<file path="config.mk">
export PLATFORM = asap7
export DESIGN_NAME = vram_bus_arbiter
export DESIGN_NICKNAME = d
export VERILOG_FILES = /design/src/rtl/pc8001_bus_pkg.sv /design/src/rtl/vram_bus_arbiter.sv
export SDC_FILE = /design/constraint.sdc
export NUM_CORES = 1
export LEC_CHECK = 0
export BUFFER_PORTS_ARGS = -buffer_cell BUFx2_ASAP7_75t_R
export CAP_MARGIN = 5
export CORE_UTILIZATION = 30
export CORNER = BC
export CTS_CLUSTER_DIAMETER = 5
export DETAILED_ROUTE_END_ITERATION = 8
export PLACE_DENSITY = 0.6
export SKIP_CTS_REPAIR_TIMING = 1
export SLEW_MARGIN = 25
export SYNTH_ARGS = -nofsm -noshare
export SYNTH_HDL_FRONTEND = slang
export SYNTH_SLANG_ARGS = --single-unit
</file>
<file path="constraint.sdc">
# times in ps, capacitances in fF
create_clock -name clk -period 285 [get_ports clk]
set_input_delay 42.75 -clock clk [delete_from_list [all_inputs] [get_ports clk]]
set_output_delay 42.75 -clock clk [all_outputs]
set_load 0.5 [all_outputs]
</file>
<file path="src/rtl/pc8001_bus_pkg.sv">
// Shared types for the PC-8001 main-RAM bus arbitration.
// Holds the arbiter state encoding and the RAM address width.
package pc8001_bus_pkg;

  localparam int RAM_AW = 17;

  typedef enum logic [2:0] {
    S_IDLE,
    S_REQ,
    S_GRANT,
    S_RELEASE,
    S_GAP
  } arb_state_e;

endpackage

</file>
<file path="src/rtl/vram_bus_arbiter.sv">
// CRTC row-fetch DMA responder: borrows the Z80 bus via BUSRQ/BUSAK
// and steers main RAM to the CRTC address while granted.
module vram_bus_arbiter
  import pc8001_bus_pkg::*;
#(
  parameter int REQ_TIMEOUT = 1023,
  parameter int RELEASE_GAP = 2
) (
  input  logic              clk,
  input  logic              reset,
  input  logic              busreq,
  output logic              busack,
  input  logic [RAM_AW-1:0] ram_adr,
  output logic [7:0]        ram_data,
  output logic              cpu_busrq_n,
  input  logic              cpu_busak_n,
  input  logic [15:0]       cpu_adr,
  input  logic              cpu_mem_we,
  input  logic [7:0]        cpu_dout,
  output logic [RAM_AW-1:0] mem_adr,
  output logic [7:0]        mem_din,
  output logic              mem_we,
  input  logic [7:0]        mem_dout,
  output logic              dma_timeout
);

  localparam logic [9:0] WD_LAST = 10'(REQ_TIMEOUT - 1);

  arb_state_e state, state_nxt;
  logic [9:0] wd_cnt;
  logic [7:0] gap_cnt;
  logic       tmo_q;
  logic       gap_done;
  logic       granted;

  assign gap_done = (int'(gap_cnt) + 1) >= RELEASE_GAP;

  always_ff @(posedge clk) begin
    if (reset) begin
      state   <= S_IDLE;
      wd_cnt  <= '0;
      gap_cnt <= '0;
      tmo_q   <= 1'b0;
    end else begin
      state <= state_nxt;
      // watchdog only flags; the FSM keeps waiting for BUSAK
      if (state == S_REQ) begin
        if (wd_cnt != '1)
          wd_cnt <= wd_cnt + 10'd1;
        if (wd_cnt == WD_LAST)
          tmo_q <= 1'b1;
      end else begin
        wd_cnt <= '0;
      end
      if (state == S_GAP)
        gap_cnt <= gap_cnt + 8'd1;
      else
        gap_cnt <= '0;
    end
  end

  always_comb begin
    state_nxt = state;
    unique case (state)
      S_IDLE:
        if (busreq)
          state_nxt = S_REQ;
      S_REQ:
        // a withdrawn request wins over a late BUSAK
        if (!busreq)
          state_nxt = S_RELEASE;
        else if (!cpu_busak_n)
          state_nxt = S_GRANT;
      S_GRANT:
        if (!busreq)
          state_nxt = S_RELEASE;
      S_RELEASE:
        if (cpu_busak_n)
          state_nxt = S_GAP;
      S_GAP:
        if (gap_done)
          state_nxt = S_IDLE;
      default:
        state_nxt = S_IDLE;
    endcase
  end

  always_comb begin
    granted     = (state == S_GRANT);
    busack      = granted;
    cpu_busrq_n = !((state == S_REQ) || granted);
    mem_adr     = {1'b0, cpu_adr};
    mem_din     = cpu_dout;
    mem_we      = cpu_mem_we;
    if (granted) begin
      mem_adr = ram_adr;
      mem_we  = 1'b0;
    end
  end

  assign ram_data    = mem_dout;
  assign dma_timeout = tmo_q;

endmodule

</file>
==> metrics.txt, run 1 <==
run status=complete, no violations; post-synth top area share=32.5%; Post-Route Setup TNS=0 ps; ranking of synthesized cells by area=DFFHQNx1, AND2x2, AO21x1; Synthesis Warnings=1; Final min period=246 ps; Startpoint Class=register; NetSw=143 uW; Worst VDD drop=3.53 mV; Tot GR Track Use=4.38%; Die Ht=10.1 microns; die area=102 sq um; vias post-DR=1490; FF-to-FF setup slack=98 ps; worst-skew pair later-pin latency=35 ps; Worst R2R Path Depth=5; Cells after Synth=166; Async SR Flop Fraction=0%; Top FF cell, synth=DFFHQNx1; WHS Path Cells=2; number of diodes=0; drt via density=5.58; Unique masters post-synth=29; Worst-path clk slew=27 ps; first-pass detailed-route iteration total=2; Clock Tree Buf Depth=2; cell area after layout=24.3 sq um; DRT antenna net count=0; area delta synth->final=23.4%; Port-buffer cells=58; initial core utilization=31.3%; drt wl/cell=1.39 microns; most common cell in the synthesized netlist=AND2x2; relative max-transition margin=84.4%; clock network power share=14.1%; register bit total from synthesis=22; DP HPWL=302 microns; cell area after synthesis=19.7 sq um; register area share after synthesis=32.5%; total grt overflow=0; Hold Worst Slack=15.4 ps; fin crit share=86.3%; final wirelength=370 microns; Sw Ratio=34.3%; Layout Utilization=38.6%; Data arrival, critical path=203 ps; Inst Count DP=263; CTS sink cnt=22; die width=10.1 microns; average instance area after synthesis=0.119 sq um; Slew Viols, Final=0; share of cells above drive strength 1=52.2%; largest net degree at the start of global routing=19; Final Non-Filler Cells=267; Combinational Power Share=49.5%; Initial DRC Count=14; CP max FO=18; Placed Area=24.0 sq um; f_max=4070 MHz; Crit Path Class=register to primary output; CTS tree=done; Hold Path Class=input pin to register; synth cell count leaders=AND2x2, DFFHQNx1, AO21x1, BUFx2, OR3x1; Critical Path RT=242 ps; Std-Cell Core Area=63.0 sq um; number of global-route vias before repair=1384; Hold Fails Final Rpt=0; Crit. End Element=primary output; RSZ-0062 raised after global routing=no; I/O pin count=91; first-pass GRT wire length=591 microns; Remaining DRCs=0; Worst-Margin Slew=50.0 ps; Final Skew=2.94 ps; Syn Nets=220; depth of the CTS H-tree=1; CTS Buf Count=3; largest area contributor in the netlist=DFFHQNx1; max_cap viols=0; cell row count=29; Pwr Density=17100 nW/um^2; Seq pwr share=36.3%; Root Buffer=BUFx2; RePlAce Congestion=0.499; # setup viols final=0; Layout Nets=264; Int Pwr=273 uW; Leakage=0.0147 uW
## kinds of logic (layout without fill, tap and decap cells)
family | count (synthesis) | in the layout | share of synthesized area [%]
AO/OA/AOI/OAI | 32 | 32 | 16.6
XOR/XNOR | 4 | 4 | 3.25
buffers and inverters | 33 | 76 | 12.0
flip-flops | 22 | 22 | 32.5
AND/OR/NAND/NOR | 75 | 75 | 35.7
## sequential cells by signal (all words and copies together), names as in the netlist
register and count:
dma_timeout 1, gap_cnt 8, state 3, wd_cnt 10
## power by group through the flow
stage                     logic, uW  clock network [uW]  registers, uW
after CTS                       208                60.3            151
after floorplan                 170                   0            151
after detailed placement        207                   0            156
after global routing            215                63.5            152
after global placement          208                   0            156
final                           206                58.8            151
## worst max-delay path, stage by stage (launching register included)
cell and delay [ps]:
DFFHQNx1 52, INVx1 21, OR3x1 32, BUFx3 27, AND2x2 20, BUFx2 13
## final timing paths
path / from / to
worst max-delay path: state[2] / mem_we
worst min-delay path: reset / dma_timeout
worst max register to register: gap_cnt[0] / gap_cnt[7]
worst min register to register: dma_timeout / dma_timeout
## layer usage
metal	track usage (%)	vias to the layer above	wire length, microns
M7	0	-	0
M6	0.324	0	1
M5	2.45	8	25
M4	1.78	47	45
M3	7.84	97	155
M2	9.33	706	141
M1	-	632	-
## cell usage in the layout, fill, tap and decap left out
cell type and count:
BUFx2 61, AND2x2 25, DFFHQNx1 22, AO21x1 18, OR3x1 13, INVx1 11
NAND2x1 9, AND3x1 9, OA211x2 6, OAI21x1 4, NOR3x1 3, OR4x1 3
AND4x1 3, OR2x2 3, XOR2x2 3, AND2x4 2, NOR2x1 2, OA21x2 2
INVx2 1, INVx4 1, OR3x2 1, AND5x1 1, AOI221x1 1, AND3x2 1
AOI21x1 1, XNOR2x2 1, BUFx4f 1, BUFx3 1
## area by class of cell
cell class	count	area [sq um]
sequential	22	6.42
timing repair buffer	59	4.32
clock buffer	4	0.335
fill	338	38.7
inverter	13	0.627
multi-input combinational	111	10.9
tap	58	1.69
## stage by stage
step / setup WS, ps / power (uW)
3_5_place_dp: 83.2 / 364
6_report: 39.0 / 416
5_1_grt: 33.3 / 431
2_1_floorplan: 89.0 / 321
3_3_place_gp: 84.3 / 364
4_1_cts: 40.6 / 419
No activity file was read; power rests on OpenSTA's default activity.
==> run 2, diff against run 1 <==
Settings changed: BUFFER_PORTS_ARGS -buffer_cell BUFx2_ASAP7_75t_R to unset, DONT_BUFFER_PORTS set to 1, HOLD_SLACK_MARGIN set to 6.0, PLACE_DENSITY 0.6 to 0.55.
==> run 2 against run 1 <==
  * First-iteration DRC count is 14% higher
  * Cell count is 21% lower
  * Sequential share of layout area is 5.5 points higher
  * Clock-buffer cell count fell by 1
  * Fmax increased by 4.5%
  * Clock skew rose by 0.17 ps
  * Register-to-register slack worse by 5 ps
  * Critical endpoint is now mem_adr[12]
  * Power is 12% lower
  * Non-clock buffer count down 57
  * Largest cell class unchanged
  * Wire length shrank 4.3%
==> metrics.txt, run 2 (synthesis results as in run 1) <==
run status=complete, no violations; Worst-path clk slew=30 ps; initial core utilization=31.3%; CTS tree=done; Initial DRC Count=16; Tot Pwr=365 uW; drt wl/cell=1.69 microns; Worst VDD drop=3.37 mV; first-pass GRT wire length=559 microns; M4 WL=47 microns; Hold Fails Final Rpt=0; Worst R2R Path Depth=5; origin of the critical flop-to-flop path=gap_cnt[0]; CTS Buf Count=3; f_max=4250 MHz; worst r2r dst=gap_cnt[7]; drt via density=6.26; Worst-Margin Slew=50.3 ps; Pwr Density=18100 nW/um^2; Final min period=235 ps; DRT antenna net count=0; Leakage=0.0121 uW; Slew Viols, Final=0; Inst Count DP=205; Largest register FFs=10; Port-buffer cells=0; # setup viols final=0; DP HPWL=290 microns; commonest cells after routing, fill and taps aside=AND2x2, DFFHQNx1, AO21x1, OR3x1, INVx1; Layout Utilization=32.0%; largest net degree at the start of global routing=19; vias post-DR=1314; Biggest register=wd_cnt; die area=102 sq um; Crit. End Element=primary output; depth of the CTS H-tree=1; Tot GR Track Use=4.18%; Placed Area=19.8 sq um; number of global-route vias before repair=1298; Hold Path Class=input pin to register; Root Buffer=BUFx2; number of diodes=0; CP cell instances=INVx1 -> OR3x1 -> BUFx3 -> AO21x1; Critical Path RT=242 ps; die width=10.1 microns; Crit Path Class=register to primary output; first-pass detailed-route iteration total=2; final wirelength=354 microns; fin crit share=82.6%; FF-to-FF setup slack=94 ps; Hold EP=dma_timeout; worst-skew pair later-pin latency=36 ps; Die Ht=10.1 microns; share of cells above drive strength 1=34.2%; area delta synth->final=2.07%; Data arrival, critical path=193 ps; cell family with most CP delay=flip-flops; RePlAce Congestion=0.523; Final Skew=3.11 ps; Std-Cell Core Area=63.0 sq um; commonest non-fill, non-tap cell in the layout=AND2x2; CTS sink cnt=22; Clock Tree Buf Depth=2; cell area after layout=20.1 sq um; Startpoint Class=register; Final Non-Filler Cells=210; Layout Nets=207; biggest regs=wd_cnt (10), gap_cnt (8), state (3); M3 routed wirelength=155 microns; Slowest-stage cell, CP=DFFHQNx1; WL M2=117 microns; CP max FO=18; WHS Path Cells=2; I/O pin count=91; RSZ-0062 raised after global routing=no; max_cap viols=0; relative max-transition margin=84.3%; Max stage delay on crit path=53 ps; cell row count=29; Post-Route Setup TNS=0 ps; Remaining DRCs=0; Buf/Inv on CP=2; total grt overflow=0; worst hold start=reset
[run 2: cell types whose count changed in the layout (fill, tap and decap cells not counted), sizes merged]
cell	change
BUF	-58
INV	+1
[run 2: layout make-up]
type                            count  area [sq um]
Tap cell                           58          1.69
Sequential cell                    22          6.42
Clock inverter                      1        0.0729
Timing Repair Buffer                2         0.160
Fill cell                         298          42.9
Clock buffer                        3         0.219
Inverter                           13         0.627
Multi-Input combinational cell    111          10.9
[run 2: routing by layer]
metal  share of wire (%)  global-route usage (%)
M4                    13                    1.66
M3                    44                    8.00
M5                   9.0                    2.92
M6                     0                   0.130
M2                    33                    7.94
M7                     0                       0
[run 2: worst max-delay path by stage]
stage	startpoint	to	cells after the start
2_1_floorplan	state[2]	mem_adr[10]	7
3_3_place_gp	state[2]	cpu_busrq_n	4
3_5_place_dp	state[2]	mem_adr[8]	4
4_1_cts	state[2]	mem_adr[8]	4
5_1_grt	state[2]	mem_we	4
6_report	state[2]	mem_adr[12]	4
[run 2: report_power, final]
group | internal, uW | switching (uW) | total (uW)
clock | 16.5 | 38.2 | 54.7
combinational | 79.8 | 78.8 | 159
sequential | 134 | 17.4 | 152
total | 230 | 134 | 365
[run 2: through the flow]
| step | hold WS [ps] | setup WS (ps) |
|---|---|---|
| finish | 11.1 | 49.5 |
| global route | 10.2 | 41.1 |
| CTS | -3.66 | 51.3 |
| detailed placement | 38.5 | 94.5 |
| global placement | 38.2 | 97.0 |
| floorplan | 35.0 | 89.0 |
==> run 3, diff against run 2 <==
Clock period 285 ps to 240 ps, I/O delays scaled along.
==> run 3 against run 2 <==
  * Power is 19% higher
  * Register-to-register slack worse by 44 ps
  * Critical path depth is 1 higher
  * First-iteration DRC count is 63% higher
  * Clock power is 17% higher
  * Sequential power is 19% higher
  * Combinational power is 19% higher
  * Critical path type unchanged
==> metrics.txt, run 3 (synthesis results as in run 1) <==
run status=complete, no violations; Data arrival, critical path=191 ps; share of cells above drive strength 1=34.6%; max_cap viols=0; Hold EP=state[1]; Worst VDD drop=5.22 mV; CP max FO=18; cell row count=29; CTS sink cnt=22; Leakage=0.0122 uW; Slew Viols, Final=0; RePlAce Congestion=0.522; fin crit share=94.7%; Worst-path clk slew=27 ps; Layout Utilization=32.1%; Startpoint Class=register; vias post-DR=1330; Std-Cell Core Area=63.0 sq um; Biggest register=wd_cnt; Remaining DRCs=0; Crit. End Element=primary output; worst hold start=reset; Final Skew=4.11 ps; relative max-transition margin=83.6%; Clock Tree Buf Depth=2; DRT antenna net count=0; # setup viols final=0; depth of the CTS H-tree=1; Layout Nets=208; drt via density=6.30; final wirelength=360 microns; drt wl/cell=1.71 microns; worst r2r dst=state[1]; Worst R2R Path Depth=6; die area=102 sq um; origin of the critical flop-to-flop path=state[2]; Crit Path Class=register to primary output; first-pass detailed-route iteration total=4; Port-buffer cells=0; Tot GR Track Use=4.19%; area delta synth->final=2.44%; Critical Path RT=204 ps; WHS Path Cells=2; first-pass GRT wire length=552 microns; Largest register FFs=10; DP HPWL=297 microns; largest net degree at the start of global routing=19; biggest regs=wd_cnt (10), gap_cnt (8), state (3); Die Ht=10.1 microns; final setup margin=12.6 ps; CTS tree=done; total grt overflow=0; initial core utilization=31.3%; pre-CTS setup slack=48.7 ps; Post-Route Setup TNS=0 ps; die width=10.1 microns; Worst-Margin Slew=52.6 ps; worst-skew pair later-pin latency=36 ps; Final min period=227 ps; Initial DRC Count=26; Hold Path Class=input pin to register; Pwr Density=21500 nW/um^2; RSZ-0062 raised after global routing=no; commonest cells after routing, fill and taps aside=AND2x2, DFFHQNx1, AO21x1, OR3x1, INVx1; number of diodes=0; Root Buffer=BUFx2; Hold Fails Final Rpt=0; number of global-route vias before repair=1331; commonest non-fill, non-tap cell in the layout=AND2x2; I/O pin count=91; FF-to-FF setup slack=50 ps; CTS Buf Count=3; f_max=4400 MHz
-- run 3: changes by cell type in the layout (fill, tap and decap cells not counted), sizes merged --
cell,delta
BUF,+1
-- run 3: area by class of cell --
type | count | area [sq um]
sequential | 22 | 6.42
inverter | 13 | 0.627
tap | 58 | 1.69
clock inverter | 1 | 0.0729
timing repair buffer | 3 | 0.233
clock buffer | 3 | 0.219
fill | 307 | 42.8
multi-input combinational | 111 | 10.9
-- run 3: how the worst max path moves through the flow --
stage	startpoint	to	slack, ps	depth (start not counted)
after global routing	state[2]	mem_adr[11]	6	5
after detailed placement	gap_cnt[0]	gap_cnt[7]	49	5
after floorplan	state[2]	mem_adr[10]	51	7
after global placement	gap_cnt[0]	gap_cnt[7]	53	5
after CTS	state[2]	cpu_busrq_n	13	4
final	state[2]	mem_adr[12]	13	5
-- run 3: critical path, cell delays in order, from the launching register on --
cell and delay [ps]:
DFFHQNx1 52, INVx1 22, OR3x1 33, INVx4 15
AND2x2 19, AO21x1 11
-- run 3: through the flow --
| step | total power [uW] | hold slack [ps] | std cells | area [sq um] |
|---|---|---|---|---|
| floorplan | 381 | 30.7 | 166 | 19.7 |
| global placement | 371 | 31.5 | 205 | 19.8 |
| detailed placement | 376 | 31.8 | 205 | 19.8 |
| CTS | 437 | -10.7 | 209 | 20.1 |
| global route | 450 | 9.16 | 211 | 20.2 |
| finish | 434 | 10.1 | 211 | 20.2 |
-- run 3: power by group --
group          internal, uW  switching [uW]
clock                  19.5            44.6
sequential              159            21.2
combinational          94.8            95.0
total                   274             161
-- run 3: per-layer routing --
layer | up-vias | routed length [microns] | GRT usage [%]
M1 | 520 | - | -
M2 | 675 | 113 | 7.37
M3 | 79 | 168 | 8.40
M4 | 52 | 43 | 1.54
M5 | 4 | 34 | 3.21
M6 | 0 | 0 | 0.130
M7 | - | 0 | 0
